The PDK used here is ASAP7 with modified .lib files: the timing, capacitance and power values were changed, while the .lef, .gds and wire RC files are unchanged. All results below are for the modified .lib, and differ from what the original PDK gives.

--- config.mk ---
export PLATFORM = asap7
export DESIGN_NAME = onehot_sel_seq
export DESIGN_NICKNAME = d
export VERILOG_FILES = /design/src/rtl/onehot_sel_seq_pkg.sv /design/src/rtl/onehot_sel_seq_dec.sv /design/src/rtl/onehot_sel_seq.sv
export SDC_FILE = /design/constraint.sdc
export NUM_CORES = 1
export LEC_CHECK = 0
export ABC_AREA = 1
export BUFFER_PORTS_ARGS = -buffer_cell BUFx2_ASAP7_75t_R
export CORE_MARGIN = 1
export CORE_UTILIZATION = 30
export CORNER = TC
export CTS_CLUSTER_DIAMETER = 25
export CTS_CLUSTER_SIZE = 24
export DETAILED_ROUTE_END_ITERATION = 16
export GPL_ROUTABILITY_DRIVEN = 0
export SLEW_MARGIN = 0
export SYNTH_ARGS = -nofsm -noshare
export SYNTH_HDL_FRONTEND = slang
export SYNTH_SLANG_ARGS = --single-unit
export TC_NLDM_LIB_FILES = /design/modified/asap7sc7p5t_AO_RVT_TT_nldm_211120.lib /design/modified/asap7sc7p5t_INVBUF_RVT_TT_nldm_220122.lib /design/modified/asap7sc7p5t_OA_RVT_TT_nldm_211120.lib /design/modified/asap7sc7p5t_SIMPLE_RVT_TT_nldm_211120.lib /design/modified/asap7sc7p5t_SEQ_RVT_TT_nldm_220123.lib
--- constraint.sdc ---
# times in ps, capacitances in fF
create_clock -name clk -period 190 [get_ports clk]
set_input_delay 19 -clock clk [delete_from_list [all_inputs] [get_ports clk]]
set_output_delay 19 -clock clk [all_outputs]
set_load 0.5 [all_outputs]
--- src/rtl/onehot_sel_seq_pkg.sv ---
// ============================================================================
// Module      : onehot_sel_seq_pkg
// Description : Shared mode encoding and FSM state type for onehot_sel_seq.
// Revision    : 1.0 - initial release
// ============================================================================
`default_nettype none

package onehot_sel_seq_pkg;

  // Operating mode encoding driven on the mode port
  localparam logic [1:0] MODE_DECODE    = 2'b00;
  localparam logic [1:0] MODE_SCAN_UP   = 2'b01;
  localparam logic [1:0] MODE_SCAN_DOWN = 2'b10;
  localparam logic [1:0] MODE_HOLD      = 2'b11;

  // IDLE: output cleared; ACTIVE: output carries exactly one set bit
  typedef enum logic [0:0] {
    ST_IDLE   = 1'b0,
    ST_ACTIVE = 1'b1
  } state_t;

endpackage : onehot_sel_seq_pkg

`default_nettype wire

--- src/rtl/onehot_sel_seq_dec.sv ---
// ============================================================================
// Module      : onehot_dec
// Description : Combinational SEL_W-to-2^SEL_W binary to one-hot decoder.
// Revision    : 1.0 - initial release
// ============================================================================
`default_nettype none

module onehot_dec #(
  parameter int SEL_W = 2
) (
  input  logic [SEL_W-1:0]      i_sel,
  output logic [(1<<SEL_W)-1:0] o_onehot
);

  localparam int c_N = 1 << SEL_W;

  // One comparator per output bit
  for (genvar gi = 0; gi < c_N; gi++) begin : g_bit
    assign o_onehot[gi] = (i_sel == SEL_W'(gi));
  end

endmodule : onehot_dec

`default_nettype wire

--- src/rtl/onehot_sel_seq.sv ---
// ============================================================================
// Module      : onehot_sel_seq
// Description : Registered one-hot selector with decode, prescaled up/down
//               rotating scan, hold and wrap pulse.
// Revision    : 1.0 - initial release
// ============================================================================
`default_nettype none

module onehot_sel_seq
  import onehot_sel_seq_pkg::*;
#(
  parameter int SEL_W = 2,
  parameter int DIV   = 1
) (
  input  logic                   clk,
  input  logic                   rst_n,
  input  logic                   en,
  input  logic [1:0]             mode,
  input  logic [SEL_W-1:0]       sel,
  input  logic                   load,
  output logic [(1<<SEL_W)-1:0]  O,
  output logic                   valid,
  output logic                   wrap
);

  localparam int c_N  = 1 << SEL_W;
  // Prescaler is ceil(log2(DIV)) bits, never narrower than one bit
  localparam int c_PW = (DIV > 1) ? $clog2(DIV) : 1;
  localparam logic [c_PW-1:0] c_PRESC_MAX = c_PW'(DIV - 1);
  localparam logic [c_PW-1:0] c_PRESC_ONE = c_PW'(1);

  state_t          r_state;
  state_t          w_state_nxt;
  logic [c_N-1:0]  r_o;
  logic [c_N-1:0]  w_o_nxt;
  logic [c_PW-1:0] r_presc;
  logic [c_PW-1:0] w_presc_nxt;
  logic [c_PW-1:0] w_presc_eff;
  logic            r_wrap;
  logic            w_wrap_nxt;
  logic [1:0]      r_mode;
  logic [1:0]      w_mode_nxt;

  logic [c_N-1:0]  w_dec;
  logic [c_N-1:0]  w_rotl;
  logic [c_N-1:0]  w_rotr;

  onehot_dec #(
    .SEL_W (SEL_W)
  ) u_dec (
    .i_sel    (sel),
    .o_onehot (w_dec)
  );

  // Neighbouring scan positions; N is at least 2 so the slices are legal
  assign w_rotl = {r_o[c_N-2:0], r_o[c_N-1]};
  assign w_rotr = {r_o[0], r_o[c_N-1:1]};

  // State, output and prescaler registers with asynchronous clear
  always_ff @(posedge clk or negedge rst_n) begin
    if (!rst_n) begin
      r_state <= ST_IDLE;
      r_o     <= '0;
      r_presc <= '0;
      r_wrap  <= 1'b0;
      r_mode  <= MODE_DECODE;
    end else begin
      r_state <= w_state_nxt;
      r_o     <= w_o_nxt;
      r_presc <= w_presc_nxt;
      r_wrap  <= w_wrap_nxt;
      r_mode  <= w_mode_nxt;
    end
  end

  // Next-state logic: decode/load/step selection, prescaler and wrap detect
  always_comb begin
    w_state_nxt = r_state;
    w_o_nxt     = r_o;
    w_presc_nxt = r_presc;
    w_presc_eff = r_presc;
    w_wrap_nxt  = 1'b0;
    w_mode_nxt  = r_mode;
    if (en) begin
      w_mode_nxt = mode;
      // A newly sampled mode starts counting from zero on this very edge
      w_presc_eff = (mode != r_mode) ? '0 : r_presc;
      w_presc_nxt = w_presc_eff;
      case (mode)
        MODE_DECODE: begin
          w_state_nxt = ST_ACTIVE;
          w_o_nxt     = w_dec;
          w_presc_nxt = '0;
        end
        MODE_SCAN_UP, MODE_SCAN_DOWN: begin
          if (load) begin
            w_state_nxt = ST_ACTIVE;
            w_o_nxt     = w_dec;
            w_presc_nxt = '0;
          end else if (r_state == ST_ACTIVE) begin
            if (w_presc_eff == c_PRESC_MAX) begin
              w_presc_nxt = '0;
              if (mode == MODE_SCAN_UP) begin
                w_o_nxt    = w_rotl;
                w_wrap_nxt = r_o[c_N-1];
              end else begin
                w_o_nxt    = w_rotr;
                w_wrap_nxt = r_o[0];
              end
            end else begin
              w_presc_nxt = w_presc_eff + c_PRESC_ONE;
            end
          end
        end
        default: begin
          // HOLD: everything keeps its value, load ignored
        end
      endcase
    end
  end

  assign O     = r_o;
  assign valid = (r_state == ST_ACTIVE);
  assign wrap  = r_wrap;

endmodule : onehot_sel_seq

`default_nettype wire

--- asap7_excerpts/config.mk ---
# Excerpt of asap7/config.mk
# The design's config.mk overrides what is set with ?=.
export DONT_USE_CELLS          = *x1p*_ASAP7* *xp*_ASAP7*
export DONT_USE_CELLS          += SDF* ICG*
export IO_PLACER_H             ?= M4
export IO_PLACER_V             ?= M5
export PLACE_DENSITY ?= 0.60
export MIN_ROUTING_LAYER       ?= M2
export MIN_CLK_ROUTING_LAYER   ?= M4
export MAX_ROUTING_LAYER       ?= M7
--- asap7_excerpts/tech.lef ---
# Excerpt of asap7/lef/asap7_tech_1x_201209.lef
LAYER M2
  TYPE ROUTING ;
  DIRECTION HORIZONTAL ;
  WIDTH 0.018 ;
  PITCH 0.045 0.036 ;
END M2
LAYER M3
  TYPE ROUTING ;
  DIRECTION VERTICAL ;
  PITCH 0.036 ;
  WIDTH 0.018 ;
END M3
LAYER M4
  TYPE ROUTING ;
  DIRECTION HORIZONTAL ;
  PITCH 0.048 ;
  WIDTH 0.024 ;
END M4
LAYER M5
  TYPE ROUTING ;
  DIRECTION VERTICAL ;
  PITCH 0.048 ;
  WIDTH 0.024 ;
END M5
LAYER M6
  TYPE ROUTING ;
  DIRECTION HORIZONTAL ;
  PITCH 0.064 ;
  WIDTH 0.032 ;
END M6
LAYER M7
  TYPE ROUTING ;
  DIRECTION VERTICAL ;
  PITCH 0.064 ;
  WIDTH 0.032 ;
  TYPE ROUTING ;
  DIRECTION VERTICAL ;
END M7
# Excerpt of asap7/lef/asap7sc7p5t_28_R_1x_220121a.lef
SITE asap7sc7p5t
  CLASS CORE ;
  SIZE 0.054 BY 0.270 ;
END asap7sc7p5t
--- asap7_excerpts/setRC.tcl ---
# Excerpt of asap7/setRC.tcl
# kohm/um and fF/um, for estimates until the routed wires are extracted.
set_layer_rc -layer M2 -resistance 4.62311E-02 -capacitance 1.84542E-01
set_layer_rc -layer M3 -resistance 3.63251E-02 -capacitance 1.53955E-01
set_layer_rc -layer M4 -resistance 2.03083E-02 -capacitance 1.89434E-01
set_layer_rc -layer M5 -resistance 1.93005E-02 -capacitance 1.71593E-01
set_layer_rc -layer M6 -resistance 1.18619E-02 -capacitance 1.76146E-01
set_layer_rc -layer M7 -resistance 1.25311E-02 -capacitance 1.47030E-01
set_wire_rc -signal -resistance 3.23151E-02 -capacitance 1.73323E-01
set_wire_rc -clock -resistance 5.13971E-02 -capacitance 1.44549E-01
--- asap7_excerpts/modified/cells.lib ---
/* modified .lib (not the original values) */
/* An excerpt, not the whole library; the values are the modified ones that the flow read. Cells:
   for some kinds of gate, the type with the most total area after synthesis of the first run. It
   also covers part of the worst setup path after synthesis of the first run. Delay tables are given
   for some arcs of that path, cut to the rows and columns near its slews and loads. Further tables
   are examples, with their first few index points only. All files have the units and conditions of
   the first. Other cells, attributes and tables are omitted. */
/* /design/modified/asap7sc7p5t_AO_RVT_TT_nldm_211120.lib (modified) */
library (asap7sc7p5t_AO_RVT_TT_nldm_211120) {
  delay_model : table_lookup;
  capacitive_load_unit (1,ff);
  leakage_power_unit : "1pW";
  time_unit : "1ps";
  voltage_unit : "1V";
  nom_voltage : 0.7;
  lu_table_template (delay_template_7x7_x1) {
    variable_1 : input_net_transition;
    variable_2 : total_output_net_capacitance;
  }
  power_lut_template (power_template_7x7_x1) {
    variable_1 : input_transition_time;
    variable_2 : total_output_net_capacitance;
  }
  cell (AOI21x1_ASAP7_75t_R) {
    area : 0.11664;
    leakage_power () {
      value : 180.282;
    }
    pin (Y) {
      direction : output;
      function : "(!A1 * !B) + (!A2 * !B)";
      timing () {
        related_pin : "A2";
        timing_sense : negative_unate;
        timing_type : combinational;
        cell_rise (delay_template_7x7_x1) {
          index_1 ("10, 20, 40");
          index_2 ("0.72, 1.44, 2.88");
          values ( \
            "9.6485, 12.0256, 16.6803", \
            "11.7165, 14.2509, 18.9383", \
            "14.6714, 17.7256, 23.1062" \
          );
        }
      }
      internal_power () {
        related_pin : "B";
        when : "(!A1 * !A2)";
        rise_power (power_template_7x7_x1) {
          index_1 ("5, 10, 20");
          index_2 ("0.36, 0.72");
          values ( \
            "0.291706, 0.296245", \
            "0.285099, 0.290744", \
            "0.284797, 0.284727" \
          );
        }
      }
    }
    pin (A1) {
      direction : input;
      capacitance : 0.878891;
    }
    pin (A2) {
      direction : input;
      capacitance : 0.760998;
    }
    pin (B) {
      direction : input;
      capacitance : 0.896152;
    }
  }
}
/* /design/modified/asap7sc7p5t_INVBUF_RVT_TT_nldm_220122.lib (modified) */
library (asap7sc7p5t_INVBUF_RVT_TT_nldm_211120) {
  lu_table_template (delay_template_7x7_x1) {
    variable_1 : input_net_transition;
    variable_2 : total_output_net_capacitance;
  }
  cell (BUFx12f_ASAP7_75t_R) {
    area : 0.26244;
    leakage_power () {
      value : 703.949;
    }
    pin (Y) {
      direction : output;
      function : "A";
      timing () {
        related_pin : "A";
        timing_sense : positive_unate;
        timing_type : combinational;
        cell_rise (delay_template_7x7_x1) {
          index_1 ("5, 10, 20");
          index_2 ("5.76, 11.52");
          values ( \
            "21.8681, 25.5963", \
            "24.4238, 28.1477", \
            "29.0794, 32.7853" \
          );
        }
      }
    }
    pin (A) {
      direction : input;
      capacitance : 1.66344;
    }
  }
  cell (INVx1_ASAP7_75t_R) {
    area : 0.04374;
    leakage_power () {
      value : 43.485;
    }
    pin (Y) {
      direction : output;
      function : "!A";
      timing () {
        related_pin : "A";
        timing_sense : negative_unate;
        timing_type : combinational;
        cell_rise (delay_template_7x7_x1) {
          index_1 ("20, 40");
          index_2 ("0.72, 1.44");
          values ( \
            "16.9261, 22.2922", \
            "22.9073, 30.22" \
          );
        }
      }
    }
    pin (A) {
      direction : input;
      capacitance : 0.508341;
    }
  }
}
/* /design/modified/asap7sc7p5t_OA_RVT_TT_nldm_211120.lib (modified) */
library (asap7sc7p5t_OA_RVT_TT_nldm_211120) {
  lu_table_template (delay_template_7x7_x1) {
    variable_1 : input_net_transition;
    variable_2 : total_output_net_capacitance;
  }
  cell (OAI21x1_ASAP7_75t_R) {
    area : 0.11664;
    leakage_power () {
      value : 110.667;
    }
    pin (Y) {
      direction : output;
      function : "(!A1 * !A2) + (!B)";
      timing () {
        related_pin : "A1";
        timing_sense : negative_unate;
        timing_type : combinational;
        cell_rise (delay_template_7x7_x1) {
          index_1 ("5, 10, 20");
          index_2 ("0.72, 1.44, 2.88");
          values ( \
            "11.9847, 15.2904, 21.8512", \
            "13.7444, 17.0833, 23.6855", \
            "17.3944, 20.9067, 27.5318" \
          );
        }
      }
    }
    pin (A1) {
      direction : input;
      capacitance : 1.02341;
    }
    pin (A2) {
      direction : input;
      capacitance : 0.876297;
    }
    pin (B) {
      direction : input;
      capacitance : 1.15063;
    }
  }
}
/* /design/modified/asap7sc7p5t_SIMPLE_RVT_TT_nldm_211120.lib (modified) */
library (asap7sc7p5t_SIMPLE_RVT_TT_nldm_211120) {
  lu_table_template (delay_template_7x7_x1) {
    variable_1 : input_net_transition;
    variable_2 : total_output_net_capacitance;
  }
  power_lut_template (power_template_7x7_x1) {
    variable_1 : input_transition_time;
    variable_2 : total_output_net_capacitance;
  }
  cell (AND2x4_ASAP7_75t_R) {
    area : 0.1458;
    leakage_power () {
      value : 347.505;
    }
    pin (Y) {
      direction : output;
      function : "(A * B)";
      timing () {
        related_pin : "A";
        timing_sense : positive_unate;
        timing_type : combinational;
        cell_rise (delay_template_7x7_x1) {
          index_1 ("5, 10");
          index_2 ("2.88, 5.76");
          values ( \
            "21.9204, 26.0523", \
            "23.3133, 27.4535" \
          );
        }
      }
    }
    pin (A) {
      direction : input;
      capacitance : 0.869397;
    }
    pin (B) {
      direction : input;
      capacitance : 0.838454;
    }
  }
  cell (NAND2x1_ASAP7_75t_R) {
    area : 0.08748;
    leakage_power () {
      value : 108.57;
    }
    pin (Y) {
      direction : output;
      function : "(!A) + (!B)";
      internal_power () {
        related_pin : "B";
        rise_power (power_template_7x7_x1) {
          index_1 ("5, 10, 20");
          index_2 ("0.72, 1.44");
          values ( \
            "0.135726, 0.141126", \
            "0.130387, 0.134617", \
            "0.125105, 0.128323" \
          );
        }
      }
    }
    pin (A) {
      direction : input;
      capacitance : 0.712932;
    }
    pin (B) {
      direction : input;
      capacitance : 0.713038;
    }
  }
  cell (NAND2x2_ASAP7_75t_R) {
    area : 0.1458;
    pin (Y) {
      direction : output;
      function : "(!A) + (!B)";
      timing () {
        related_pin : "B";
        timing_sense : negative_unate;
        timing_type : combinational;
        cell_rise (delay_template_7x7_x1) {
          index_1 ("10, 20");
          index_2 ("1.44, 2.88");
          values ( \
            "8.4419, 10.9435", \
            "11.0297, 13.8738" \
          );
        }
      }
    }
    pin (A) {
      direction : input;
      capacitance : 1.38388;
    }
    pin (B) {
      direction : input;
      capacitance : 1.46845;
    }
  }
  cell (NAND3x1_ASAP7_75t_R) {
    area : 0.16038;
    pin (Y) {
      direction : output;
      function : "(!A) + (!B) + (!C)";
      timing () {
        related_pin : "B";
        timing_sense : negative_unate;
        timing_type : combinational;
        cell_rise (delay_template_7x7_x1) {
          index_1 ("5, 10");
          index_2 ("0.72, 1.44, 2.88");
          values ( \
            "10.1052, 12.5594, 17.3596", \
            "11.4408, 13.934, 18.7654" \
          );
        }
      }
    }
    pin (A) {
      direction : input;
      capacitance : 0.931378;
    }
    pin (B) {
      direction : input;
      capacitance : 0.907438;
    }
    pin (C) {
      direction : input;
      capacitance : 0.86976;
    }
  }
  cell (NOR2x1_ASAP7_75t_R) {
    area : 0.08748;
    leakage_power () {
      value : 105.04;
    }
    pin (Y) {
      direction : output;
      function : "(!A * !B)";
      timing () {
        related_pin : "A";
        timing_sense : negative_unate;
        timing_type : combinational;
        cell_rise (delay_template_7x7_x1) {
          index_1 ("5, 10");
          index_2 ("0.72, 1.44, 2.88");
          values ( \
            "9.49606, 12.3667, 18.0219", \
            "11.0345, 13.9278, 19.6124" \
          );
        }
      }
    }
    pin (A) {
      direction : input;
      capacitance : 0.680925;
    }
    pin (B) {
      direction : input;
      capacitance : 0.691682;
    }
  }
  cell (OR2x2_ASAP7_75t_R) {
    area : 0.08748;
    leakage_power () {
      value : 162.201;
    }
    pin (Y) {
      direction : output;
      function : "(A) + (B)";
      timing () {
        related_pin : "A";
        timing_sense : positive_unate;
        timing_type : combinational;
        cell_rise (delay_template_7x7_x1) {
          index_1 ("5, 10, 20");
          index_2 ("1.44, 2.88");
          values ( \
            "19.4377, 22.982", \
            "21.2911, 24.8522", \
            "24.8288, 28.3438" \
          );
        }
      }
    }
    pin (A) {
      direction : input;
      capacitance : 0.486448;
    }
    pin (B) {
      direction : input;
      capacitance : 0.499933;
    }
  }
  cell (TIEHIx1_ASAP7_75t_R) {
    area : 0.04374;
    leakage_power () {
      value : 1.08727;
    }
    pin (H) {
      direction : output;
      function : "1";
    }
  }
  cell (XOR2x2_ASAP7_75t_R) {
    area : 0.16038;
    leakage_power () {
      value : 191.436;
    }
    pin (Y) {
      direction : output;
      function : "(A * !B) + (!A * B)";
      timing () {
        related_pin : "A";
        timing_sense : positive_unate;
        timing_type : combinational;
        when : "!B";
        cell_rise (delay_template_7x7_x1) {
          index_1 ("5, 10");
          index_2 ("1.44, 2.88, 5.76");
          values ( \
            "17.47, 20.4328, 25.5106", \
            "18.3848, 21.3456, 26.4234" \
          );
        }
      }
    }
    pin (A) {
      direction : input;
      capacitance : 0.690628;
    }
    pin (B) {
      direction : input;
      capacitance : 0.729023;
    }
  }
}
/* /design/modified/asap7sc7p5t_SEQ_RVT_TT_nldm_220123.lib (modified) */
library (asap7sc7p5t_SEQ_RVT_TT_nldm_220123) {
  lu_table_template (delay_template_7x7) {
    variable_1 : input_net_transition;
    variable_2 : total_output_net_capacitance;
  }
  power_lut_template (passive_power_template_7x1) {
    variable_1 : input_transition_time;
  }
  cell (DFFASRHQNx1_ASAP7_75t_R) {
    area : 0.37908;
    leakage_power () {
      value : 300.097;
    }
    pin (QN) {
      direction : output;
      function : "IQN";
      timing () {
        related_pin : "CLK";
        timing_sense : non_unate;
        timing_type : rising_edge;
        cell_fall (delay_template_7x7) {
          index_1 ("5, 10");
          index_2 ("1.44, 2.88, 5.76");
          values ( \
            "61.621, 71.2491, 85.484", \
            "63.4494, 73.0821, 87.317" \
          );
        }
      }
    }
    pin (CLK) {
      direction : input;
      capacitance : 0.467528;
      internal_power () {
        when : "(!D * !RESETN * !SETN * !QN)";
        rise_power (passive_power_template_7x1) {
          index_1 ("5, 10, 20");
          values ( \
            "0.232302, 0.229774, 0.225528" \
          );
        }
      }
    }
    pin (D) {
      direction : input;
      capacitance : 0.567296;
    }
    pin (RESETN) {
      direction : input;
      capacitance : 0.747188;
    }
    pin (SETN) {
      direction : input;
      capacitance : 1.09024;
    }
    ff (IQN,IQNN) {
      clear : "!SETN";
      clocked_on : "CLK";
      next_state : "!D";
      preset : "!RESETN";
    }
  }
}
Results with the modified .lib:
## After elaboration in Yosys (flattened, before gate mapping)

Index checks and enable logic that the tools add are counted.

| word-level totals | value |
|---|---|
| flip-flop bits (word level) | 9 |
| input bits | 8 |
| logic and storage cells | 39 |

| operators by class | value |
|---|---|
| $add $sub $neg | 1 |
| eq/ne operators | 9 |
| mux-type cells | 18 |
| reduce and logical (&&, ||, !) cells | 6 |

Operators by type and width:

| operator | number |
|---|---|
| 4-bit two-way mux | 4 |
| 1-bit two-way mux | 11 |
| 4-bit one-hot mux with 2 select lines | 1 |
| 2-bit == test (second input constant) | 3 |
| 3-bit != test (second input constant) | 2 |
| 2-bit by 1-bit == test with 1-bit output (second input constant) | 2 |
| 2-bit logical NOT | 2 |
| 1-bit one-hot mux with 2 select lines | 2 |
| 4-bit AND reduction | 1 |
| 3-bit AND reduction | 1 |
| 2-bit != test | 1 |
| 2-bit != test (second input constant) | 1 |
| 2-bit nonzero test | 1 |
| 2-bit OR reduction | 1 |
| 1-bit adder (second input constant) | 1 |

## Depth between registers and ports, before layout

Gate-level depths: netlist of the first run.

| depth | value |
|---|---|
| depth in word-level cells | 7 |
| mapped depth | 8 |

## Modules after synthesis

From an unflattened synthesis of the first run, not the netlist that was laid out.

| second synthesis, totals | value |
|---|---|
| cells, all modules | 90 |
| area total of the unflattened synthesis | 11.664 um2 |

By module, submodules not included:

| module | times used | cells an instance | area each (um2) | sequential area each (um2) |
|---|---|---|---|---|
| onehot_sel_seq | 1 | 83 | 11.008 | 3.412 |
| onehot_dec | 1 | 7 | 0.656 | 0.000 |

## Worst setup path after synthesis of the first run

Ideal clock, no wire load.

| timing | value |
|---|---|
| kind | register to register |
| from | register r_mode[0] |
| to | register r_o[0] (netlist: O[0]) |
| library setup time | 20.0 ps |
| arrival time | 161.9 ps |
| required time | 170.0 ps |
| setup slack | 8.1 ps |
| stages on the path, launching flop included | 8 |
| path buffers | 0 |
| clock period less this slack | 181.9 ps |
| cell sequence | DFFASRHQNx1 -> INVx1 -> NAND2x1 -> NAND3x1 -> NAND2x1 -> AOI21x1 -> NAND2x1 -> NAND2x2 |

| between the ends | value |
|---|---|
| word-level cells in the longest chain between the ends | 4 |

RTL lines:

| element | RTL line | source |
|---|---|---|
| start, declared | onehot_sel_seq.sv:41 | `logic [1:0] r_mode;` |
| start signal, assigned | onehot_sel_seq.sv:72 | `r_mode <= w_mode_nxt;` |
| 2-bit != test | onehot_sel_seq.sv:87 | `w_presc_eff = (mode != r_mode) ? '0 : r_presc;` |
| 1-bit two-way mux | onehot_sel_seq.sv:87 |  |
| 3-bit != test (no line) | - |  |
| 4-bit AND reduction (no line) | - |  |
| end signal, assigned | onehot_sel_seq.sv:69 | `r_o <= w_o_nxt;` |
| end, declared | onehot_sel_seq.sv:34 | `logic [c_N-1:0] r_o;` |

No other way between the ends.
A chain may end at the register's enable or synchronous reset.

## Worst setup path after layout of the first run

| timing | value |
|---|---|
| from | register r_o[1] (netlist: O[1]) |
| to | output port O[1] |

RTL lines:

| element | RTL line | source |
|---|---|---|
| end, declared | onehot_sel_seq.sv:21 | `output logic [(1<<SEL_W)-1:0] O,` |

No word-level cell between the ends.

## Cells and area after synthesis of the first run, for the excerpt's cell types

Cells by type:

| cell | number | area of all instances (um2) |
|---|---|---|
| DFFASRHQNx1 | 9 | 3.412 |
| AOI21x1 | 12 | 1.400 |
| NAND2x1 | 13 | 1.137 |
| NAND3x1 | 7 | 1.123 |
| NAND2x2 | 5 | 0.729 |
| BUFx12f | 2 | 0.525 |
| NOR2x1 | 4 | 0.350 |
| INVx1 | 7 | 0.306 |
| XOR2x2 | 1 | 0.160 |
| AND2x4 | 1 | 0.146 |
| OAI21x1 | 1 | 0.117 |
| OR2x2 | 1 | 0.087 |
| TIEHIx1 | 1 | 0.044 |
| types not in the excerpt (7) | 18 | 1.750 |
| all cells | 82 | 11.285 |

## Slew, load and delay along the worst setup path after synthesis of the first run

Ideal clock, no wire load.

| launch | value |
|---|---|
| kind | register to register |
| launch clock arrival | 0.0 ps |

Arcs:

| cell | timing arc | edge in and out | input slew (ps) | load capacitance (fF) | cell delay (ps) | arrival at the output (ps) |
|---|---|---|---|---|---|---|
| DFFASRHQNx1 | CLK to QN | rise to fall | 0.0 | 2.07 | 64.0 | 64.0 |
| INVx1 | A to Y | fall to rise | 34.2 | 0.71 | 21.1 | 85.1 |
| NAND2x1 | A to Y | rise to fall | 23.4 | 0.87 | 9.5 | 94.6 |
| NAND3x1 | B to Y | fall to rise | 8.9 | 2.67 | 17.7 | 112.4 |
| NAND2x1 | B to Y | rise to fall | 29.8 | 1.44 | 12.3 | 124.7 |
| AOI21x1 | A2 to Y | fall to rise | 14.3 | 2.85 | 17.5 | 142.2 |
| NAND2x1 | B to Y | rise to fall | 26.6 | 1.47 | 11.9 | 154.1 |
| NAND2x2 | B to Y | fall to rise | 13.8 | 0.57 | 7.8 | 161.9 |

| end of the path | value |
|---|---|
| arrival time | 161.9 ps |
| required time | 170.0 ps |
| setup slack | 8.1 ps |

Results with the modified .lib:
==> impl_metrics.tcl, run 1 <==
set metrics [dict create \
    synth_area_per_cell_um2 0.138 \
    clock-skew-final_ps 2.65 \
    routed_wirelength_um 206 \
    die_area_um2 66.1 \
    worst-path-buf-inv 2 \
    worstPathArrival_ps 180 \
    outcome "finished, violations left" \
    antenna_left 0 \
    power_leakage_uw 0.0134 \
    synth-seq-area-share 0.302 \
    layout.filler_cells 185 \
    area.growth.synth_to_final_pct 43.3 \
    synth_xor_xnor_area_share 0.0142 \
    setup-tns-final_ps -34.5 \
    wl_per_cell_um 1.23 \
    timing.final.ws_setup_ps -9.01 \
    detailedRoute.firstPassIterationCount 4 \
    finalMaxSlewViolations 0 \
    place_inst 148 \
    grt.m3_usage 0.0873 \
    critical_path_required_ps 171 \
    violations "setup timing" \
    clk_path_buf_depth 2 \
    ys_ff_latch 9 \
    die_h_um 8.13 \
    later_pin_clock_latency_in_the_skew_report_ps 56 \
    regArea_um2 3.41 \
    multi_input_area_um2 6.36 \
    via_count_of_the_first_global_routing_pass 868 \
    tritoncts "done" \
    final_nets 133 \
    slew_headroom 0.806 \
    clock_tree.htree_level_count 1 \
    grt.m2_usage 0.0822 \
    grt_remaining_overflow 0 \
    grt_use_m4 0.0231 \
    detailedPlacementHpwl_um 162 \
    fin_crit_sh 1.05 \
    globalRoute.busiestLayer "M3" \
    clockRootBuffer "BUFx2_ASAP7_75t_R" \
    syn_inst 82 \
    initial_utilization 0.311 \
    track_usage 0.0418 \
    worst_path_maximum_fanout 2 \
    numCtsBuffers 3 \
    port_buffers 13 \
    netlist-cell-type-count 20 \
    critical_path.max_stage_delay_ps 74 \
    yosysWarnings 1 \
    horiz_die_dim_um 8.13 \
    fmaxAchievable_mhz 5020 \
    final-hold-violation-count 0 \
    synth_compound_gate_area_share 0.233 \
    critical_path_start_type "register" \
    path_cells "INVx2 > BUFx3" \
    vias_per_cell 4.91 \
    largest_family_of_logic_cells_by_synthesized_area "simple AND/OR/NAND/NOR gates" \
    crit_family "flip-flops" \
    grt_pass1_wl_um 363 \
    end_kind "primary output" \
    drcViolationCount 0 \
    io_pins 14 \
    power_per_standard_cell_area_nw_per_um2 10000 \
    final-instance-count-excl-fill 168 \
    vdd_drop_max_mv 2.00 \
    num_antenna_cells 0 \
    adder_and_majority_gate_portion_of_the_synthesized_area 0 \
    period_needed_ps 199 \
    holdCritPathClass "input pin to register" \
    cts.reportedPaths.clkPinSlew_ps 27 \
    netlist_area_um2 11.3 \
    critical-path-slowest-cell "DFFASRHQNx1_ASAP7_75t_R" \
    coreArea_um2 36.2 \
    cap_viol_max_count 0 \
    fp-row-count 22 \
    synth_simple_gate_area_share 0.317 \
    cts_num_sinks 9 \
    grt_setup_unrepaired "yes" \
    worst_setup_path_category "register to primary output" \
    timing_worst_slew_pin_value_ps 62.0 \
    drt_first_iter_violations 10 \
    setup_viol 7 \
    fraction_of_layout_instances_using_a_drive_strength_above_1 0.427 \
    routed-via-count 825 \
    grt_max_degree 10 \
]
==> where the power goes <==
| group | internal [uW] | switching (uW) |
|---|---|---|
| clock network | 28.9 | 19.5 |
| registers | 39.5 | 2.94 |
| logic | 39.8 | 31.8 |
| total | 108 | 54.2 |
==> final timing paths <==
check | from | cells after the start | slack [ps] | endpoint
min in group asynchronous | rst_n | 3 | 13 | valid$_DFFE_PN0P_
worst min register to register | r_mode[1]$_DFFE_PN0P_ | 2 | 75 | r_mode[1]$_DFFE_PN0P_
worst min-delay path | en | 5 | 11 | O[3]$_DFFE_PN0P_
worst max-delay path | O[1]$_DFFE_PN0P_ | 2 | -9 | O[1]
worst max register to register | r_mode[0]$_DFFE_PN0P_ | 7 | -4 | O[1]$_DFFE_PN0P_
max in group asynchronous | rst_n | 3 | 157 | O[1]$_DFFE_PN0P_
==> state kept, by name, indices dropped and copies added (netlist names) <==
register / count
O: 4
r_mode: 2
r_presc: 1
valid: 1
wrap: 1
==> area by class of cell <==
cell class / count / area share
Timing Repair Buffer: 34 / 0.225
Clock buffer: 4 / 0.0207
Sequential cell: 9 / 0.211
Tie cell: 9 / 0.0243
Multi-Input combinational cell: 55 / 0.393
Tap cell: 44 / 0.0794
Inverter: 13 / 0.0460
==> layout by cell type, fill, tap and decap left out <==
cell type | synthesis | routed
AND2x4_ASAP7_75t_R | 1 | 1
INVx4_ASAP7_75t_R | 1 | 1
BUFx5_ASAP7_75t_R | 0 | 1
AO21x1_ASAP7_75t_R | 6 | 6
BUFx3_ASAP7_75t_R | 0 | 5
DFFASRHQNx1_ASAP7_75t_R | 9 | 9
NAND2x1_ASAP7_75t_R | 13 | 13
OR2x2_ASAP7_75t_R | 1 | 1
AOI22x1_ASAP7_75t_R | 4 | 4
AOI21x1_ASAP7_75t_R | 12 | 12
NAND2x2_ASAP7_75t_R | 5 | 5
OAI21x1_ASAP7_75t_R | 1 | 1
INVx1_ASAP7_75t_R | 7 | 6
XOR2x2_ASAP7_75t_R | 1 | 1
NOR2x1_ASAP7_75t_R | 4 | 4
BUFx2_ASAP7_75t_R | 1 | 17
BUFx6f_ASAP7_75t_R | 1 | 15
INVx2_ASAP7_75t_R | 4 | 5
INVx5_ASAP7_75t_R | 1 | 1
TIEHIx1_ASAP7_75t_R | 1 | 9
NAND3x1_ASAP7_75t_R | 7 | 7
==> metrics by stage <==
step,instance area (um^2),hold slack (ps),worst slack [ps],utilization,power (uW)
finish,16.2,10.6,-9.01,0.446,162
global route,16.2,10.8,-17.6,0.446,169
CTS,15.9,11.1,-8.29,0.438,159
detailed placement,13.9,32.0,-0.826,0.382,94.8
global placement,13.9,31.2,1.42,0.382,94.4
floorplan,11.6,-3.43,8.08,-,84.1
==> synthesized netlist by cell type <==
library cell | instances | area share
BUFx2_ASAP7_75t_R | 1 | 0.0065
NOR2x1_ASAP7_75t_R | 4 | 0.031
OR2x2_ASAP7_75t_R | 1 | 0.0078
AO21x1_ASAP7_75t_R | 6 | 0.047
INVx1_ASAP7_75t_R | 7 | 0.027
NAND2x2_ASAP7_75t_R | 5 | 0.065
AOI22x1_ASAP7_75t_R | 4 | 0.052
INVx2_ASAP7_75t_R | 4 | 0.021
BUFx12f_ASAP7_75t_R | 2 | 0.047
AND2x4_ASAP7_75t_R | 1 | 0.013
XOR2x2_ASAP7_75t_R | 1 | 0.014
BUFx6f_ASAP7_75t_R | 1 | 0.013
NAND3x1_ASAP7_75t_R | 7 | 0.099
DFFASRHQNx1_ASAP7_75t_R | 9 | 0.30
NAND2x1_ASAP7_75t_R | 13 | 0.10
INVx4_ASAP7_75t_R | 1 | 0.0078
INVx5_ASAP7_75t_R | 1 | 0.0090
TIEHIx1_ASAP7_75t_R | 1 | 0.0039
OAI21x1_ASAP7_75t_R | 1 | 0.010
AOI21x1_ASAP7_75t_R | 12 | 0.12
==> metal layers <==
layer / vias up / share of wire / routed length [um]
M4: 9 / 0.053 / 11
M7: - / 0 / 0
M1: 336 / - / -
M6: 0 / 0 / 0
M3: 26 / 0.52 / 108
M5: 0 / 0.029 / 6
M2: 454 / 0.38 / 79
==> cell families (layout without fill, tap and decap cells) <==
kind of cell,count (synthesis),count (layout)
DFF,9,9
other,1,9
and+or+nand+nor,31,31
xor gates and xnor gates,1,1
AOI/OAI and AO/OA,23,23
buffers and inverters,17,51
==> what timing repair did <==
item | 4_1_cts | 5_1_grt
pin swaps | 7 | 2
setup buffers | 8 | 2
gates resized for setup | 5 | 1
setup endpoints to repair | 9 | 9
hold buffers | 6 | 0
endpoints found under the hold margin | 13 | 0
==> tightest hold or removal path, cell delays in order <==
cell and delay (ps):
BUFx2_ASAP7_75t_R 24, NAND2x1_ASAP7_75t_R 14, AOI21x1_ASAP7_75t_R 12, NAND2x1_ASAP7_75t_R 10, NAND2x2_ASAP7_75t_R 6
Note: power is estimated with default switching activity, not from simulation.
==> inputs of run 2 (changes only) <==
Settings changed: CELL_PAD_IN_SITES_DETAIL_PLACEMENT from default to 2, CELL_PAD_IN_SITES_GLOBAL_PLACEMENT from default to 2, CORE_MARGIN 1 to default, PLACE_DENSITY_LB_ADDON from default to 0.1.
Results with the modified .lib:
==> impl_metrics.tcl, run 2 (synthesized netlist as in run 1, its figures left out) <==
set metrics [dict create \
    outcome "finished, violations left" \
    violations "setup timing" \
    reg_to_reg_critical_path_endpoint "O[1]$_DFFE_PN0P_" \
    port_buffers 13 \
    power_frac_seq 0.263 \
    area.growth.synth_to_final_pct 43.9 \
    clockRootBuffer "BUFx2_ASAP7_75t_R" \
    worst_path_maximum_fanout 2 \
    io_pins 14 \
    path_cells "INVx2 > BUFx3" \
    timing.critical_path.to "O[1]" \
    layout_common_cells "BUFx2_ASAP7_75t_R (16), BUFx6f_ASAP7_75t_R (16), NAND2x1_ASAP7_75t_R (13), AOI21x1_ASAP7_75t_R (12)" \
    timing.final.ws_setup_ps -8.78 \
    grt_pass1_wl_um 402 \
    share_comb_of_total_power 0.441 \
    routed_wirelength_um 235 \
    largest_reg_flops 4 \
    critical-path-slowest-cell "DFFASRHQNx1_ASAP7_75t_R" \
    track_usage 0.0492 \
    fp-row-count 22 \
    tritoncts "done" \
    cts.reportedPaths.clkPinSlew_ps 27 \
    initial_utilization 0.311 \
    vdd_drop_max_mv 1.88 \
    regToRegSetupSlack_ps -3 \
    critical_path_required_ps 171 \
    swShare 0.334 \
    worst_setup_path_category "register to primary output" \
    intPower_uw 108 \
    worstSetupStartpoint "O[1]$_DFFE_PN0P_" \
    cts_num_sinks 9 \
    vias_per_cell 4.77 \
    via_count_of_the_first_global_routing_pass 887 \
    critical_path_start_type "register" \
    fin_worst_hold_slack_ps 3.66 \
    fin_crit_sh 1.05 \
    clk_path_buf_depth 2 \
    drt_first_iter_violations 4 \
    coreArea_um2 36.2 \
    die_area_um2 66.1 \
    clkPwrFrac 0.296 \
    detailedPlacementHpwl_um 188 \
    grt_setup_unrepaired "yes" \
    end_kind "primary output" \
    finalMaxSlewViolations 0 \
    grt_remaining_overflow 0 \
    grt_max_degree 10 \
    routed-via-count 801 \
    numCtsBuffers 3 \
    setup_viol 7 \
    detailedRoute.firstPassIterationCount 2 \
    worst_r2r_path_depth 7 \
    finish.utilization 0.448 \
    total_power_of_the_final_layout_uw 162 \
    worstPathArrival_ps 180 \
    clock_tree.htree_level_count 1 \
    num_antenna_cells 0 \
    slew_headroom 0.811 \
    period_needed_ps 199 \
    die_h_um 8.13 \
    power_per_standard_cell_area_nw_per_um2 9960 \
    drcViolationCount 0 \
    final-hold-violation-count 0 \
    fmaxAchievable_mhz 5030 \
    timing_worst_slew_pin_value_ps 60.5 \
    ff_to_ff_start "r_mode[0]$_DFFE_PN0P_" \
    holdCritPathClass "input pin to register" \
    cap_viol_max_count 0 \
    later_pin_clock_latency_in_the_skew_report_ps 56 \
    setup-tns-final_ps -30.3 \
    power_leakage_uw 0.0137 \
    clock-skew-final_ps 3.35 \
    final_nets 133 \
    fraction_of_layout_instances_using_a_drive_strength_above_1 0.427 \
    antenna_left 0 \
    horiz_die_dim_um 8.13 \
    critical_path.max_stage_delay_ps 74 \
    wl_per_cell_um 1.40 \
    p_sw_uw 53.9 \
]
## run 2: cell types whose count changed in the layout (fill, tap and decap cells not counted)
cell / previous run / this run
BUFx2_ASAP7_75t_R: 17 / 16
BUFx6f_ASAP7_75t_R: 15 / 16
## run 2: power by group through the flow
stage | clock (uW) | sequential (uW) | combinational (uW)
3_3_place_gp | 0 | 44.3 | 50.5
6_report | 47.9 | 42.6 | 71.3
5_1_grt | 50.5 | 42.8 | 75.8
3_5_place_dp | 0 | 44.3 | 51.4
2_1_floorplan | 0 | 43.8 | 40.3
4_1_cts | 49.1 | 42.6 | 66.7
## run 2: routing by layer
metal,track usage,wire [um],share of wire
M2,0.0971,93,0.40
M4,0.0237,13,0.055
M5,0.0131,4,0.017
M6,0,0,0
M3,0.105,124,0.53
M7,0,0,0
## run 2: how the worst min path moves through the flow
stage / start / endpoint / slack, ps / depth (start not counted)
final: mode[0] / r_mode[0]$_DFFE_PN0P_ / 4 / 2
after global routing: mode[0] / r_mode[0]$_DFFE_PN0P_ / 1 / 2
after CTS: sel[1] / O[3]$_DFFE_PN0P_ / 0.1 / 5
after detailed placement: rst_n / valid$_DFFE_PN0P_ / 31 / 1
after global placement: rst_n / valid$_DFFE_PN0P_ / 30 / 1
after floorplan: rst_n / O[0]$_DFFE_PN0P_ / -3 / 0
## run 2: layout make-up
type / count / area, um^2
Multi-Input combinational cell: 55 / 6.36
Sequential cell: 9 / 3.41
Tap cell: 44 / 1.28
Inverter: 13 / 0.744
Fill cell: 242 / 20.0
Tie cell: 9 / 0.394
Timing Repair Buffer: 34 / 3.72
Clock buffer: 4 / 0.335
## run 2: timing repair
action / CTS / global route
pin swaps: 7 / 1
gates resized for setup: 4 / 2
setup buffers: 8 / 3
setup endpoints to repair: 9 / 9
hold endpoints to repair: 11 / 1
hold buffers: 4 / 1
## run 2: worst max-delay path: cells and delay by family (launching register included)
kind | cells | cell delay [ps]
buffers and inverters | 2 | 50
DFF | 1 | 74
## run 2: per-stage QoR
stage / instances / cell area [um^2] / setup slack [ps]
2_1_floorplan: 90 / 11.6 / 8.08
3_3_place_gp: 148 / 13.9 / 1.03
3_5_place_dp: 148 / 13.9 / -2.58
4_1_cts: 164 / 15.7 / -16.2
5_1_grt: 168 / 16.2 / -17.2
6_report: 168 / 16.2 / -8.78
==> inputs of run 3 (changes only) <==
Settings changed: SYNTH_HIERARCHICAL from default to 1, SYNTH_MINIMUM_KEEP_SIZE from default to 0.
Results with the modified .lib:
==> impl_metrics.tcl, run 3 <==
set metrics [dict create \
    outcome "finished, violations left" \
    violations "setup timing" \
    clockRootBuffer "BUFx2_ASAP7_75t_R" \
    netlist_area_um2 11.7 \
    timing.final.ws_setup_ps -8.92 \
    worst_setup_path_category "register to primary output" \
    end_kind "primary output" \
    syn_inst 90 \
    num_antenna_cells 0 \
    worstPathArrival_ps 180 \
    horiz_die_dim_um 8.24 \
    port_buffers 13 \
    reg_to_reg_critical_path_endpoint "O[0]$_DFFE_PN0P_" \
    cts_num_sinks 9 \
    crit_family "flip-flops" \
    yosysWarnings 33 \
    later_pin_clock_latency_in_the_skew_report_ps 57 \
    io_pins 14 \
    synth_area_per_cell_um2 0.130 \
    grt_remaining_overflow 0 \
    post-place-ws_ps -5.32 \
    ff_to_ff_start "r_mode[1]$_DFFE_PN0P_" \
    setup_viol 7 \
    critical-path-slowest-cell "DFFASRHQNx1_ASAP7_75t_R" \
    layout.filler_cells 262 \
    die_area_um2 67.8 \
    area.growth.synth_to_final_pct 42.2 \
    fraction_of_layout_instances_using_a_drive_strength_above_1 0.446 \
    coreArea_um2 36.6 \
    grt_setup_unrepaired "yes" \
    initial_utilization 0.319 \
    detailedRoute.firstPassIterationCount 2 \
    die_h_um 8.24 \
    track_usage 0.0491 \
    power_leakage_uw 0.0141 \
    path_cells "INVx2 > BUFx3" \
    finalMaxSlewViolations 0 \
    cts.reportedPaths.clkPinSlew_ps 26 \
    layout_common_cells "NAND2x1_ASAP7_75t_R (24), BUFx2_ASAP7_75t_R (14), BUFx6f_ASAP7_75t_R (14)" \
    critical_path_required_ps 171 \
    drt_first_iter_violations 9 \
    timing_worst_slew_pin_value_ps 61.1 \
    fmaxAchievable_mhz 5030 \
    clock_tree.htree_level_count 1 \
    drcViolationCount 0 \
    routed_wirelength_um 242 \
    critical_path_start_type "register" \
    total_power_of_the_final_layout_uw 154 \
    synth.most_common_cell "NAND2x1_ASAP7_75t_R" \
    fp-row-count 22 \
    routed-via-count 819 \
    clk_path_buf_depth 2 \
    synth-seq-area-share 0.293 \
    hp-start "mode[1]" \
    worst_path_maximum_fanout 2 \
    wl_per_cell_um 1.39 \
    yosys-top-cells-area "DFFASRHQNx1_ASAP7_75t_R (29%), NAND2x1_ASAP7_75t_R (18%), NAND3x1_ASAP7_75t_R (8.3%)" \
    holdCritPathClass "input pin to register" \
    share_of_async_settable_or_async_resettable_flops_after_synthesis 1.00 \
    vias_per_cell 4.71 \
    ys_ff_latch 9 \
    timing.hold.worst_path_depth 2 \
    worst-path-buf-inv 2 \
    grt_pass1_wl_um 404 \
    numCtsBuffers 3 \
    whs_endpoint "r_mode[1]$_DFFE_PN0P_" \
    period_needed_ps 199 \
    largest_reg_flops 4 \
    vdd_drop_max_mv 2.08 \
    via_count_of_the_first_global_routing_pass 867 \
    critical_path.max_stage_delay_ps 73 \
    final-hold-violation-count 0 \
    detailedPlacementHpwl_um 197 \
    layout_commonest_cell "NAND2x1_ASAP7_75t_R" \
    tritoncts "done" \
    antenna_left 0 \
    fin_crit_sh 1.05 \
    power_per_standard_cell_area_nw_per_um2 9290 \
    grt_max_degree 10 \
    clock-skew-final_ps 3.89 \
    post-synth-top-area-fraction 0.293 \
    cap_viol_max_count 0 \
    slew_headroom 0.809 \
    regToRegSetupSlack_ps -6 \
    synth_ff_type "DFFASRHQNx1_ASAP7_75t_R" \
    netlist-cell-type-count 21 \
    library_cell_occupying_the_most_area_in_the_post_synthesis_netlist "DFFASRHQNx1_ASAP7_75t_R" \
    synthTopCellsByCount "NAND2x1_ASAP7_75t_R (24), DFFASRHQNx1_ASAP7_75t_R (9), INVx1_ASAP7_75t_R (9), AOI21x1_ASAP7_75t_R (8), AO21x1_ASAP7_75t_R (7)" \
    final_nets 139 \
    worst_r2r_path_depth 7 \
]
run 3: cell types whose count changed in the layout (fill, tap and decap cells not counted), sizes merged, moves of 3 or more:
cell / before / now
AOI22: 4 / 0
NAND2: 18 / 30
NOR2: 4 / 7
AOI21: 12 / 8
BUF: 38 / 34
INV: 13 / 16
run 3: worst max path at each step:
stage                     slack [ps]                   from  cells past startpoint               end
after floorplan                    7  r_mode[1]$_DFFE_PN0P_                      7  O[0]$_DFFE_PN0P_
after global placement            -8  r_mode[1]$_DFFE_PN0P_                      7  O[0]$_DFFE_PN0P_
after detailed placement          -5  r_mode[1]$_DFFE_PN0P_                      7  O[1]$_DFFE_PN0P_
after CTS                        -12      valid$_DFFE_PN0P_                      2             valid
after global routing             -18      valid$_DFFE_PN0P_                      2             valid
final                             -9      valid$_DFFE_PN0P_                      2             valid
run 3: what timing repair did:
action                                  4_1_cts  5_1_grt
resized for setup                            10        1
pin swaps                                     7        1
setup buffers                                 7        2
endpoints found under the setup margin        9        9
hold buffers                                  2        1
hold endpoints to repair                      9        1
run 3: cells by family (layout without fill, tap and decap cells):
family | count (synthesis) | count (layout) | share of synthesized area
compound gates | 16 | 16 | 0.143
xor+xnor | 1 | 1 | 0.0138
simple gates | 45 | 45 | 0.426
buf+inv | 18 | 50 | 0.121
flops | 9 | 9 | 0.293
other cells | 1 | 9 | 0.00375
run 3: worst reg2reg max path, delay by kind of cell, from the launching register on:
family	cells	stage delay [ps]
flops	1	79
compound gates	1	20
simple gates	5	64
buf+inv	1	19
run 3: area by class of cell:
cell class	count	area (um^2)	area share
multi-input cells	62	6.79	0.409
well taps	44	1.28	0.0773
repair buffers	30	3.28	0.198
tie cells	9	0.394	0.0237
clock buffers	4	0.335	0.0202
inverters	16	1.09	0.0659
flip-flops and latches	9	3.41	0.206
run 3: layer usage:
metal | vias up | GRT usage | wire (um)
M6 | 0 | 0 | 0
M7 | - | 0 | 0
M5 | 0 | 0.0200 | 7
M2 | 441 | 0.101 | 98
M1 | 344 | - | -
M3 | 23 | 0.102 | 120
M4 | 11 | 0.0166 | 16
run 3: metrics by stage:
stage          TNS [ps]  utilization  area (um^2)  hold slack, ps  cells
2_1_floorplan         0            -         12.0           -3.43     98
3_3_place_gp      -27.8        0.398         14.6            31.0    158
3_5_place_dp      -19.3        0.398         14.6            31.6    158
4_1_cts           -72.6        0.443         16.2           0.907    171
5_1_grt            -129        0.454         16.6            1.63    174
6_report          -46.1        0.454         16.6            3.90    174
run 3: power breakdown:
group | internal [uW] | switching (uW) | total [uW] | leakage (uW)
logic | 33.6 | 30.3 | 63.9 | 0.0122
clock network | 28.9 | 20.1 | 49.0 | 0.000308
registers | 38.4 | 2.85 | 41.2 | 0.00152
